## src/rtl/music_sequencer_if.sv

```systemverilog
// Note-ROM read port between the score sequencer and its synchronous table ROM.
// The ROM registers rom_data on an edge where it samples rom_rd high and holds it until the next read.
interface music_sequencer_if #(
    parameter int ADDR_W = 8
) ();
    logic              rom_rd;
    logic [ADDR_W-1:0] rom_addr;
    logic [13:0]       rom_data;

    modport master (output rom_rd, output rom_addr, input rom_data);
    modport slave  (input rom_rd, input rom_addr, output rom_data);
endinterface

```

## src/rtl/music_sequencer.sv

```systemverilog
// Score sequencer: walks a note table in the external ROM and drives the tone generator's
// scale code, holding each note for its length in tempo ticks plus an optional rest gap.
//
// state | meaning
// IDLE  | not playing, outputs quiet
// FETCH | rom_rd strobed for the current address
// WAIT  | ROM read in flight
// LOAD  | entry sampled and decoded (note, rest or end marker)
// PLAY  | note sounding, length counter runs on tempo ticks
// GAP   | articulation rest after a note
module music_sequencer #(
    parameter int CLK_HZ    = 50_000_000,
    parameter int SPEED     = 8,
    parameter int ADDR_W    = 8,
    parameter int GAP_TICKS = 1
) (
    input  logic               clk,
    input  logic               rst,
    input  logic               start,
    input  logic               stop,
    input  logic               pause,
    input  logic               loop_en,
    input  logic [ADDR_W-1:0]  song_base,
    music_sequencer_if.master  rom,
    output logic [5:0]         scale,
    output logic               note_strobe,
    output logic               busy,
    output logic               done
);
    localparam int TICK_DIV = CLK_HZ / SPEED;
    localparam int DIV_W    = (TICK_DIV > 1) ? $clog2(TICK_DIV) : 1;
    localparam int GAP_W    = (GAP_TICKS > 1) ? $clog2(GAP_TICKS + 1) : 1;
    localparam logic [DIV_W-1:0] DIV_LAST = DIV_W'(TICK_DIV - 1);
    localparam logic [GAP_W-1:0] GAP_INIT = GAP_W'(GAP_TICKS);
    localparam logic [5:0]       END_MARK = 6'd63;
    localparam logic [5:0]       TOP_NOTE = 6'd21;

    typedef enum logic [2:0] {
        S_IDLE, S_FETCH, S_WAIT, S_LOAD, S_PLAY, S_GAP
    } state_t;

    state_t            state_q, state_d;
    logic [ADDR_W-1:0] addr_q, addr_d;
    logic [ADDR_W-1:0] base_q, base_d;
    logic              rd_q, rd_d;
    logic [5:0]        scale_q, scale_d;
    logic              strobe_q, strobe_d;
    logic              busy_q, busy_d;
    logic              done_q, done_d;
    logic [DIV_W-1:0]  div_q, div_d;
    logic [7:0]        len_q, len_d;
    logic [GAP_W-1:0]  gap_q, gap_d;

    logic [5:0] entry_scale;
    logic [7:0] entry_len;
    logic       tick;
    logic       timing_state;

    assign entry_scale  = rom.rom_data[13:8];
    assign entry_len    = rom.rom_data[7:0];
    assign tick         = (div_q == DIV_LAST);
    assign timing_state = (state_q == S_PLAY) || (state_q == S_GAP);

    always_ff @(posedge clk) begin
        if (rst) begin
            state_q  <= S_IDLE;
            addr_q   <= '0;
            base_q   <= '0;
            rd_q     <= 1'b0;
            scale_q  <= 6'd0;
            strobe_q <= 1'b0;
            busy_q   <= 1'b0;
            done_q   <= 1'b0;
            div_q    <= '0;
            len_q    <= 8'd0;
            gap_q    <= '0;
        end else begin
            state_q  <= state_d;
            addr_q   <= addr_d;
            base_q   <= base_d;
            rd_q     <= rd_d;
            scale_q  <= scale_d;
            strobe_q <= strobe_d;
            busy_q   <= busy_d;
            done_q   <= done_d;
            div_q    <= div_d;
            len_q    <= len_d;
            gap_q    <= gap_d;
        end
    end

    always_comb begin
        state_d  = state_q;
        addr_d   = addr_q;
        base_d   = base_q;
        rd_d     = 1'b0;
        scale_d  = scale_q;
        strobe_d = 1'b0;
        busy_d   = busy_q;
        done_d   = 1'b0;
        div_d    = div_q;
        len_d    = len_q;
        gap_d    = gap_q;

        if (stop) begin
            state_d = S_IDLE;
            scale_d = 6'd0;
            busy_d  = 1'b0;
        end else begin
            unique case (state_q)
                S_IDLE: begin
                    if (start) begin
                        state_d = S_FETCH;
                        addr_d  = song_base;
                        base_d  = song_base;
                        rd_d    = 1'b1;
                        busy_d  = 1'b1;
                    end
                end
                S_FETCH: state_d = S_WAIT;
                S_WAIT:  state_d = S_LOAD;
                S_LOAD: begin
                    if (entry_scale == END_MARK) begin
                        if (loop_en) begin
                            state_d = S_FETCH;
                            addr_d  = base_q;
                            rd_d    = 1'b1;
                        end else begin
                            state_d = S_IDLE;
                            done_d  = 1'b1;
                            busy_d  = 1'b0;
                            scale_d = 6'd0;
                        end
                    end else begin
                        // codes above the high octave are timed but silent
                        scale_d  = (entry_scale <= TOP_NOTE) ? entry_scale : 6'd0;
                        strobe_d = 1'b1;
                        len_d    = (entry_len == 8'd0) ? 8'd1 : entry_len;
                        div_d    = '0;
                        state_d  = S_PLAY;
                    end
                end
                S_PLAY: begin
                    if (!pause) begin
                        if (tick) begin
                            div_d = '0;
                            if (len_q == 8'd1) begin
                                if (GAP_TICKS > 0) begin
                                    scale_d = 6'd0;
                                    gap_d   = GAP_INIT;
                                    state_d = S_GAP;
                                end else begin
                                    addr_d  = addr_q + 1'b1;
                                    rd_d    = 1'b1;
                                    state_d = S_FETCH;
                                end
                            end else begin
                                len_d = len_q - 8'd1;
                            end
                        end else begin
                            div_d = div_q + 1'b1;
                        end
                    end
                end
                S_GAP: begin
                    if (!pause) begin
                        if (tick) begin
                            div_d = '0;
                            if (gap_q == GAP_W'(1)) begin
                                addr_d  = addr_q + 1'b1;
                                rd_d    = 1'b1;
                                state_d = S_FETCH;
                            end else begin
                                gap_d = gap_q - 1'b1;
                            end
                        end else begin
                            div_d = div_q + 1'b1;
                        end
                    end
                end
                default: state_d = S_IDLE;
            endcase
        end
    end

    // pause silences the output without disturbing the held note code
    assign scale        = (pause && timing_state) ? 6'd0 : scale_q;
    assign note_strobe  = strobe_q;
    assign busy         = busy_q;
    assign done         = done_q;
    assign rom.rom_rd   = rd_q;
    assign rom.rom_addr = addr_q;
endmodule

```

## src/flat_wrapper.sv

```systemverilog
// flat-port wrapper written by rule: the top's interface ports become plain ports
module music_sequencer_flat 
#(
    parameter int CLK_HZ    = 50_000_000,
    parameter int SPEED     = 8,
    parameter int ADDR_W    = 8,
    parameter int GAP_TICKS = 1
)
  (clk, rst, start, stop, pause, loop_en, song_base, scale, note_strobe, busy, done, rom_rom_rd, rom_rom_addr, rom_rom_data);
  music_sequencer_if #(.ADDR_W(ADDR_W)) rom_i ();
  input  logic clk;
  input  logic rst;
  input  logic start;
  input  logic stop;
  input  logic pause;
  input  logic loop_en;
  input  logic [ADDR_W-1:0] song_base;
  output logic [5:0] scale;
  output logic note_strobe;
  output logic busy;
  output logic done;
  output wire logic [$bits(rom_i.rom_rd)-1:0] rom_rom_rd;
  output wire logic [$bits(rom_i.rom_addr)-1:0] rom_rom_addr;
  input wire logic [$bits(rom_i.rom_data)-1:0] rom_rom_data;
  assign rom_rom_rd = rom_i.rom_rd;
  assign rom_rom_addr = rom_i.rom_addr;
  assign rom_i.rom_data = rom_rom_data;
  music_sequencer #(.CLK_HZ(CLK_HZ), .SPEED(SPEED), .ADDR_W(ADDR_W), .GAP_TICKS(GAP_TICKS)) u_core (.clk(clk), .rst(rst), .start(start), .stop(stop), .pause(pause), .loop_en(loop_en), .song_base(song_base), .rom(rom_i), .scale(scale), .note_strobe(note_strobe), .busy(busy), .done(done));
endmodule
```

## config.mk

```make
export PLATFORM = asap7
export DESIGN_NAME = music_sequencer_flat
export DESIGN_NICKNAME = d
export VERILOG_FILES = /design/src/rtl/music_sequencer_if.sv /design/src/rtl/music_sequencer.sv /design/src/flat_wrapper.sv
export SDC_FILE = /design/constraint.sdc
export NUM_CORES = 1
export LEC_CHECK = 0
export ABC_AREA = 1
export BUFFER_PORTS_ARGS = -buffer_cell BUFx2_ASAP7_75t_R
export CORE_MARGIN = 2.5
export CORE_UTILIZATION = 65
export CORNER = BC
export DETAILED_ROUTE_END_ITERATION = 16
export HOLD_SLACK_MARGIN = 12.0
export PLACE_DENSITY_LB_ADDON = 0.15
export SYNTH_ARGS = -nofsm -noshare
export SYNTH_HDL_FRONTEND = slang
export SYNTH_SLANG_ARGS = --single-unit
```

## constraint.sdc

```tcl
# times in ps, capacitances in fF
create_clock -name clk -period 380 [get_ports clk]
set_input_delay 57 -clock clk [delete_from_list [all_inputs] [get_ports clk]]
set_output_delay 57 -clock clk [all_outputs]
set_load 0.5 [all_outputs]
```

==> run summary, run 1 <==
Outcome: finished clean
WS Path Type: reg -> reg
Die area: 220 um2
CTS resizes: 0
CTS H-tree lvls: 3
Slew Viols, Final: 0
First-pass GRT wire length: 1.94 mm
Most frequent cells in the layout: NAND2x1, NOR2x1, INVx1
Cells after DPL: 644
Port bufs: 44
Num CTS Buffers: 9
Largest net degree at the start of global routing: 18
Post-route ant nets: 0
Crit. End Element: register
GRT Resource Usage Total: 0.0650
Clock Tree Buf Depth: 2
Rel. slew slack: 0.682
Nets: 613
Cell leakage power: 40.1 nW
Worst Max-Slew Pin Slew: 102 ps
Fin area: 68.3 um2
Syn avg cell area: 0.116 um2
Async S/R FF share, synth: 0
Hold_buf cts: 0
Final setup vio count: 0
Fillers: 514
Layout area overhead: 8.91%
Die Ht: 14.8 um
Post-synthesis simple-gate area fraction: 0.401
WP data arrival: 309 ps
Pwr Density: 7490 mW/mm2
Final hold violation count: 0
DRT Wirelength: 1.17 mm
Cell mode on critical path: NAND2x1
Number of global-route vias before repair: 4208
Die width: 14.8 um
Row cnt: 35
Internal power: 0.361 mW
Worst Hold Class: in -> reg
Core ar.: 92.4 um2
I/O pin count: 46
CP startpoint kind: register
Mapped cell area: 62.7 um2
Min cycle time layout: 276 ps
Sequential fraction of the synthesis area: 0.279
DR iter-0 viols: 80
YS warnings: 1
GPL Wtd Cong: 0.551
Total grt overflow: 0
Register bit total from synthesis: 60
DRC Markers: 0
Synth unique cells: 33
Commonest non-fill, non-tap cell in the layout: NAND2x1
Area occupied by multi-input gates: 40.4 um2
Vias: 4452
Slowest cell on the critical path: DFFHQNx1
WL per Instance: 1.77 um
Reg clk slew, reported paths: 22 ps
Worst skew pair latency: 46 ps
XOR/XNOR share of the synthesized area: 0.0230
Vias per Instance: 6.76
RSZ-0062 raised after global routing: no
Peak supply drop: 2.52 mV
Critical path cell sequence: NOR3x1 > NAND2x1 > NAND2x1 > NOR2x1 > NAND2x2 > AOI21x1 > NAND2x1 > AOI21x1
# clock sinks: 60
Non-Filler Instances: 659
Compound-Gate Fraction of Synth Area: 0.221
Largest stage delay, worst path: 75 ps
CTS tree: done
1st-pass router iterations: 4
Dpl hpwl: 930 um
Ant diodes: 0
Comb power frac: 0.183
Main synth FF type: DFFHQNx1
Period utilisation layout: 0.725
Net Sw Power: 0.150 mW
Max_cap viols: 0
Fmax: 3.63 GHz
Adder-cell share of the synthesized area: 0
Ratio of cells with drive above 1 in the final layout: 0.228
Initial core utilization: 0.679
Part of the power in the clock network: 0.320
FF+latch area: 17.5 um2
Clock skew: 4.16 ps
Worst Path Max Fanout: 11
Total negative setup slack: 0 ps
Switching fraction of total power: 0.293
Clock root buffer master: BUFx2
Main combinational cell family by area after synthesis: simple AND/OR/NAND/NOR gates
Mapped Cells: 540
Post-DP Area: 66.8 um2
Critical Path RT: 413 ps
Syn_nets: 568
Reg power frac: 0.496
Setup Buffers After CTS: 0
## cell usage after synthesis, types with 11 or more instances
master	count	area (um2)
NAND2x1	93	8.14
NOR2x1	80	7.00
INVx1	74	3.24
DFFHQNx1	60	17.5
AOI21x1	42	4.90
OAI21x1	34	3.97
AND2x2	20	1.75
AND3x1	17	1.49
AO21x1	15	1.31
NAND3x1	14	2.25
OA21x2	11	1.12
## sequential cells by signal (all words and copies together), names as in the netlist, 3 cells and up
signal,flops
u_core.rom.rom_addr,8
u_core.base_q,8
u_core.state_q,3
u_core.len_q,8
u_core.scale_q,5
u_core.div_q,23
## routing by layer
metal / global-route usage / share of wire / wire length (um)
M3: 0.130 / 0.49 / 574
M4: 0.0182 / 0.079 / 92
M7: 0 / 0 / 0
M6: 0 / 0 / 0
M5: 0.0235 / 0.039 / 46
M2: 0.143 / 0.39 / 455
## area by class of cell
| class | instances | share of cell area |
|---|---|---|
| multi-input cells | 389 | 0.592 |
| flip-flops and latches | 60 | 0.256 |
| inverters | 79 | 0.0517 |
| repair buffers | 45 | 0.0483 |
| well taps | 70 | 0.0299 |
| clock buffers | 15 | 0.0209 |
| tie cells | 1 | 0.000641 |
## power by group through the flow
stage / registers, mW / clock network [mW] / logic, mW
floorplan: 0.262 / 0 / 0.0774
global placement: 0.263 / 0 / 0.0926
detailed placement: 0.263 / 0 / 0.0936
CTS: 0.254 / 0.166 / 0.0940
global route: 0.254 / 0.173 / 0.0981
finish: 0.254 / 0.164 / 0.0937
## logic make-up after synthesis
family                 count (synthesis)
AO/OA/AOI/OAI                        121
flip-flops                            60
other                                  1
buffers and inverters                 90
XOR/XNOR                               9
AND/OR/NAND/NOR                      259
## worst paths after layout
kind | slack (ps) | cells after the start | startpoint | end
worst max register to register | 104 | 8 | u_core.state_q[2]$_SDFFE_PP0P_ | u_core.rom.rom_addr[2]$_SDFFE_PP0P_
worst min-delay path | 28 | 3 | loop_en | u_core.rom.rom_rd$_SDFF_PP0_
worst max-delay path | 104 | 8 | u_core.state_q[2]$_SDFFE_PP0P_ | u_core.rom.rom_addr[2]$_SDFFE_PP0P_
worst min register to register | 41 | 1 | u_core.div_q[5]$_SDFFE_PP0P_ | u_core.div_q[5]$_SDFFE_PP0P_
## stage by stage
step                setup WS [ps]  hold slack, ps   util  total power, mW
floorplan                     158            38.3      -            0.339
global placement              115            39.5  0.724            0.356
detailed placement            109            40.2  0.724            0.357
CTS                           106            27.2  0.739            0.514
global route                 93.1            25.7  0.739            0.525
finish                        104            28.0  0.739            0.511
## critical path, delay by kind of cell, from the launching register on
kind / cells / cell delay (ps)
DFF: 1 / 75
AOI/OAI and AO/OA: 2 / 50
and+or+nand+nor: 6 / 136
Power figures use the tool's default switching activity.
==> inputs of run 2 (changes only) <==
Settings changed: CORE_UTILIZATION 65 to 54.
Clock period 380 ps to 235 ps, I/O delays scaled along.
==> run summary, run 2 (same netlist as run 1, synthesis figures left out) <==
Peak supply drop: 6.26 mV (+150%)
Total grt overflow: 0 (unchanged)
Rel. slew slack: 0.760 (+0.0783)
Dpl hpwl: 982 um (+5.6%)
# clock sinks: 60 (unchanged)
Clock Tree Buf Depth: 2 (unchanged)
Worst skew pair latency: 46 ps (about the same)
Layout area overhead: 13.0%
Number of flip-flops in the largest register: 23 (unchanged)
Row cnt: 39 (+11%)
Ant diodes: 0 (unchanged)
Num CTS Buffers: 9 (unchanged)
Min cycle time layout: 225 ps (-50.6 ps)
Critical path cell sequence: INVx2 > NAND2x2 > NOR2x2 > BUFx3 > NOR3x2 > NOR2x2 > NAND2x2 > AOI21x1 > NAND2x1 > AOI21x1
Worst setup margin: 10.1 ps (-94.4 ps)
Total negative setup slack: 0 ps (unchanged)
Ratio of cells with drive above 1 in the final layout: 0.263 (+0.0359)
I/O pin count: 46 (unchanged)
Fmax: 4.45 GHz (+23%)
WP data arrival: 258 ps (-50 ps)
WS Path Type: reg -> reg
Number of global-route vias before repair: 4372 (+3.9%)
Post-Route Utilization: 0.629 (-0.110)
GPL Wtd Cong: 0.583 (+5.7%)
Largest net degree at the start of global routing: 17 (-1)
M2 WL: 482 um (+5.9%)
DR WL M3: 598 um (+4.2%)
GRT Resource Usage Total: 0.0612 (-0.00377)
Total Power: 0.848 mW (+66%)
Die Ht: 15.8 um (+6.4%)
Slew Viols, Final: 0 (unchanged)
Worst path top cell family by delay: simple AND/OR/NAND/NOR gates
RSZ-0062 raised after global routing: no
Slowest cell on the critical path: DFFHQNx1
Most frequent cells in the layout: NAND2x1, NOR2x1, INVx1
CTS tree: done
First-pass GRT wire length: 2.03 mm (+4.7%)
WL per Instance: 1.75 um (-1.3%)
Worst Path Max Fanout: 8 (-3)
Vias: 4486 (+0.76%)
Vias per Instance: 6.47 (-4.2%)
Critical Path RT: 268 ps (-145 ps)
R2R setup slack: 10 ps (-94 ps)
Routed length on M4: 80 um (-13%)
Post-route ant nets: 0 (unchanged)
Worst Max-Slew Pin Slew: 76.7 ps (-25.1 ps)
Pre-CTS WS: 8.88 ps (-100 ps)
Die width: 15.8 um (+6.4%)
Port bufs: 44 (unchanged)
Cell leakage power: 42.7 nW (+6.6%)
Final setup vio count: 0 (unchanged)
Reg clk slew, reported paths: 15 ps (-7 ps)
CTS H-tree lvls: 3 (unchanged)
Outcome: finished clean
CP startpoint kind: register
Nets: 639 (+4.2%)
Top reg by flops: u_core.div_q
Pwr Density: 12000 mW/mm2 (+60%)
Period utilisation layout: 0.957 (+0.232)
Worst Hold Class: in -> reg
DRT Wirelength: 1.21 mm (+3.8%)
Crit. End Element: register
Clock skew: 2.60 ps (-1.56 ps)
Critical path buffers and inverters: 2 (+2)
Core ar.: 113 um2 (+22%)
DR iter-0 viols: 60 (-25%)
Final hold violation count: 0 (unchanged)
Clock root buffer master: BUFx4
1st-pass router iterations: 4 (unchanged)
Commonest non-fill, non-tap cell in the layout: NAND2x1
Initial core utilization: 0.557 (-0.122)
Die area: 249 um2 (+13%)
DRC Markers: 0 (unchanged)
Largest stage delay, worst path: 58 ps (-17 ps)
Max_cap viols: 0 (unchanged)
## run 2: cell count changes in the layout (fill, tap and decap cells not counted), sizes merged
cell | before | now
BUF | 60 | 85
INV | 79 | 80
## run 2: layout make-up
class | instances | area (um2)
Fill cell | 646 | 41.7
Multi-Input combinational cell | 389 | 40.5
Sequential cell | 60 | 17.5
Timing Repair Buffer | 71 | 5.55
Inverter | 79 | 3.53
Tap cell | 78 | 2.27
Clock buffer | 14 | 1.41
Clock inverter | 1 | 0.0729
Tie cell | 1 | 0.0437
## run 2: path summary, 6_finish.rpt
kind,from,endpoint,cells past startpoint
min,rst,u_core.rom.rom_addr[0]$_SDFFE_PP0P_,2
max,u_core.state_q[0]$_SDFFE_PP0P_,u_core.rom.rom_addr[1]$_SDFFE_PP0P_,10
min reg2reg,u_core.div_q[5]$_SDFFE_PP0P_,u_core.div_q[5]$_SDFFE_PP0P_,1
max reg2reg,u_core.state_q[0]$_SDFFE_PP0P_,u_core.rom.rom_addr[1]$_SDFFE_PP0P_,10
## run 2: through the flow
| stage | hold WS [ps] | cell area [um2] | instances |
|---|---|---|---|
| global placement | 39.5 | 68.5 | 668 |
| global route | 12.6 | 70.9 | 693 |
| detailed placement | 40.1 | 68.5 | 668 |
| floorplan | 38.3 | 62.7 | 540 |
| CTS | 12.6 | 70.7 | 692 |
| finish | 13.6 | 70.9 | 693 |
## run 2: report_power, final
group	internal, mW	leakage, nW	switching (mW)
clock network	0.135	1.08	0.141
logic	0.0673	31.7	0.0939
registers	0.401	9.90	0.0107
## run 2: repair_timing
action                                 CTS  global route
hold buffers                             9             0
endpoints found under the hold margin   10             0
gates resized for setup                  0             2
setup buffers                            0             1
setup endpoints to repair                0             7
## run 2: layer usage
metal | track usage | part of all wire | vias to the layer above
M6 | 0 | 0 | 0
M7 | 0 | 0 | -
M3 | 0.125 | 0.49 | 190
M2 | 0.137 | 0.40 | 2381
M1 | - | - | 1874
M5 | 0.0222 | 0.041 | 0
M4 | 0.0120 | 0.066 | 41
==> inputs of run 3 (changes only) <==
Settings changed: CAP_MARGIN set to 20, PLACE_DENSITY_LB_ADDON 0.15 to 0.2.
==> run summary, run 3 (same netlist as run 1, synthesis figures left out) <==
Outcome: finished clean
CP startpoint kind: register
GRT Resource Usage Total: 0.0640 (+0.00277)
Row cnt: 39 (unchanged)
Die area: 249 um2 (unchanged)
DRT Wirelength: 1.25 mm (+3.2%)
Crit. End Element: register
Top reg by flops: u_core.div_q
Reg-to-Reg Start: u_core.state_q[0]$_SDFFE_PP0P_
GPL Wtd Cong: 0.586 (+0.58%)
Critical Path RT: 270 ps (about the same)
Post-DP Area: 68.9 um2 (+0.47%)
Pwr Density: 12700 mW/mm2 (+5.8%)
Worst path top cell family by delay: simple AND/OR/NAND/NOR gates
Clock root buffer master: BUFx4
Worst hold endpoint: u_core.rom.rom_rd$_SDFF_PP0_
Largest net degree at the start of global routing: 18 (+1)
Total negative setup slack: 0 ps (unchanged)
Largest stage delay, worst path: 58 ps (about the same)
Critical path cell sequence: INVx2 > NAND2x2 > NOR2x2 > BUFx3 > NOR3x2 > NOR2x2 > NAND2x2 > AOI21x1 > NAND2x1 > AOI21x1
Worst Path Max Fanout: 8 (unchanged)
CTS tree: done
Non-Filler Instances: 700 (+1.0%)
Vias: 4550 (+1.4%)
Rel. slew slack: 0.757 (-0.00274)
Clock skew: 2.82 ps (+0.223 ps)
Post-route ant nets: 0 (unchanged)
# clock sinks: 60 (unchanged)
Commonest non-fill, non-tap cell in the layout: NAND2x1
WHS Path Cells: 3 (+1)
I/O pin count: 46 (unchanged)
Number of flip-flops in the largest register: 23 (unchanged)
Port bufs: 44 (unchanged)
Die width: 15.8 um (unchanged)
Vias per Instance: 6.50 (+0.41%)
R2R setup slack: 12 ps (+2 ps)
WP data arrival: 258 ps (about the same)
Worst skew pair latency: 47 ps (about the same)
Fin area: 71.8 um2 (+1.3%)
Clock Tree Buf Depth: 2 (unchanged)
Reg clk slew, reported paths: 16 ps (about the same)
Final setup vio count: 0 (unchanged)
Max_cap viols: 0 (unchanged)
Reg-to-Reg End: u_core.rom.rom_addr[4]$_SDFFE_PP0P_
CTS H-tree lvls: 3 (unchanged)
Initial core utilization: 0.557 (unchanged)
CTS resizes: 0 (unchanged)
Layout area overhead: 14.5%
1st-pass router iterations: 4 (unchanged)
Period utilisation layout: 0.949 (-0.00848)
Num CTS Buffers: 9 (unchanged)
Fmax: 4.49 GHz (+0.89%)
DR WL M3: 600 um (+0.33%)
Slowest cell on the critical path: DFFHQNx1
Core ar.: 113 um2 (unchanged)
Die Ht: 15.8 um (unchanged)
Worst Max-Slew Pin Slew: 77.6 ps (+0.876 ps)
Final hold violation count: 0 (unchanged)
Total grt overflow: 0 (unchanged)
Number of global-route vias before repair: 4419 (+1.1%)
WL per Instance: 1.79 um (+2.2%)
Ant diodes: 0 (unchanged)
DR iter-0 viols: 90 (+50%)
Critical path buffers and inverters: 2 (unchanged)
M2 WL: 495 um (+2.7%)
Slew Viols, Final: 0 (unchanged)
RSZ-0062 raised after global routing: no
Nets: 645 (+0.94%)
Ratio of cells with drive above 1 in the final layout: 0.268 (+0.00507)
Min cycle time layout: 223 ps (-1.99 ps)
Cell leakage power: 43.7 nW (+2.4%)
Top sig layer: M5
Most frequent cells in the layout: NAND2x1, NOR2x1, INVx1
Dpl hpwl: 1.01 mm (+2.4%)
Cells after DPL: 671 (+0.45%)
First-pass GRT wire length: 2.08 mm (+2.4%)
Worst Hold Class: in -> reg
Reg2reg path depth: 10 (unchanged)
Peak supply drop: 7.39 mV (+18%)
WS Path Type: reg -> reg
Hold Path Origin: pause
DRC Markers: 0 (unchanged)
Number of cells on the critical path: 10 (unchanged)
Routed length on M4: 118 um (+48%)
-- run 3: layout make-up --
cell class / instances / area, um2
Fill cell: 629 / 40.8
Multi-Input combinational cell: 389 / 40.4
Sequential cell: 60 / 17.5
Timing Repair Buffer: 77 / 6.11
Inverter: 79 / 3.53
Tap cell: 78 / 2.27
Clock buffer: 14 / 1.74
Clock inverter: 2 / 0.146
Tie cell: 1 / 0.0437
-- run 3: worst max-delay path by stage --
stage / from / to
after global routing: u_core.state_q[0]$_SDFFE_PP0P_ / u_core.div_q[11]$_SDFFE_PP0P_
after floorplan: u_core.state_q[1]$_SDFFE_PP0P_ / u_core.rom.rom_addr[0]$_SDFFE_PP0P_
after CTS: u_core.state_q[2]$_SDFFE_PP0P_ / scale[1]
after detailed placement: u_core.state_q[1]$_SDFFE_PP0P_ / u_core.div_q[14]$_SDFFE_PP0P_
final: u_core.state_q[0]$_SDFFE_PP0P_ / u_core.rom.rom_addr[4]$_SDFFE_PP0P_
after global placement: u_core.div_q[2]$_SDFFE_PP0P_ / u_core.state_q[2]$_SDFFE_PP0P_
-- run 3: power breakdown --
| part | internal, mW | switching (mW) | total [mW] |
|---|---|---|---|
| clock network | 0.183 | 0.151 | 0.334 |
| logic | 0.0688 | 0.0955 | 0.164 |
| registers | 0.401 | 0.0100 | 0.411 |
-- run 3: layer usage --
layer  vias up  track usage
M6           0            0
M3         208        0.124
M1        1887            -
M2        2412        0.144
M7           -            0
M5           0       0.0191
M4          43       0.0246
-- run 3: through the flow --
stage / hold slack, ps / power, mW / worst slack [ps] / utilization
after floorplan: 38.3 / 0.549 / 12.9 / -
after global placement: 39.6 / 0.583 / 14.6 / 0.612
after detailed placement: 40.3 / 0.584 / 11.1 / 0.612
after CTS: 12.6 / 0.913 / 12.9 / 0.635
after global routing: 14.7 / 0.935 / 0.826 / 0.638
final: 15.9 / 0.909 / 12.1 / 0.638
-- run 3: worst register-to-register path, stage delays in order (launching register included) --
cell	delay (ps)
DFFHQNx1	58
INVx2	19
NAND2x2	11
NOR2x2	9
BUFx3	22
NOR3x2	16
NOR2x2	11
NAND2x2	8
AOI21x1	32
NAND2x1	14
AOI21x1	11
-- run 3: timing repair --
| item | in CTS | in global routing |
|---|---|---|
| endpoints found under the hold margin | 12 | 2 |
| setup endpoints to repair | 0 | 1 |
| hold buffers | 10 | 1 |
| setup buffers | 0 | 2 |
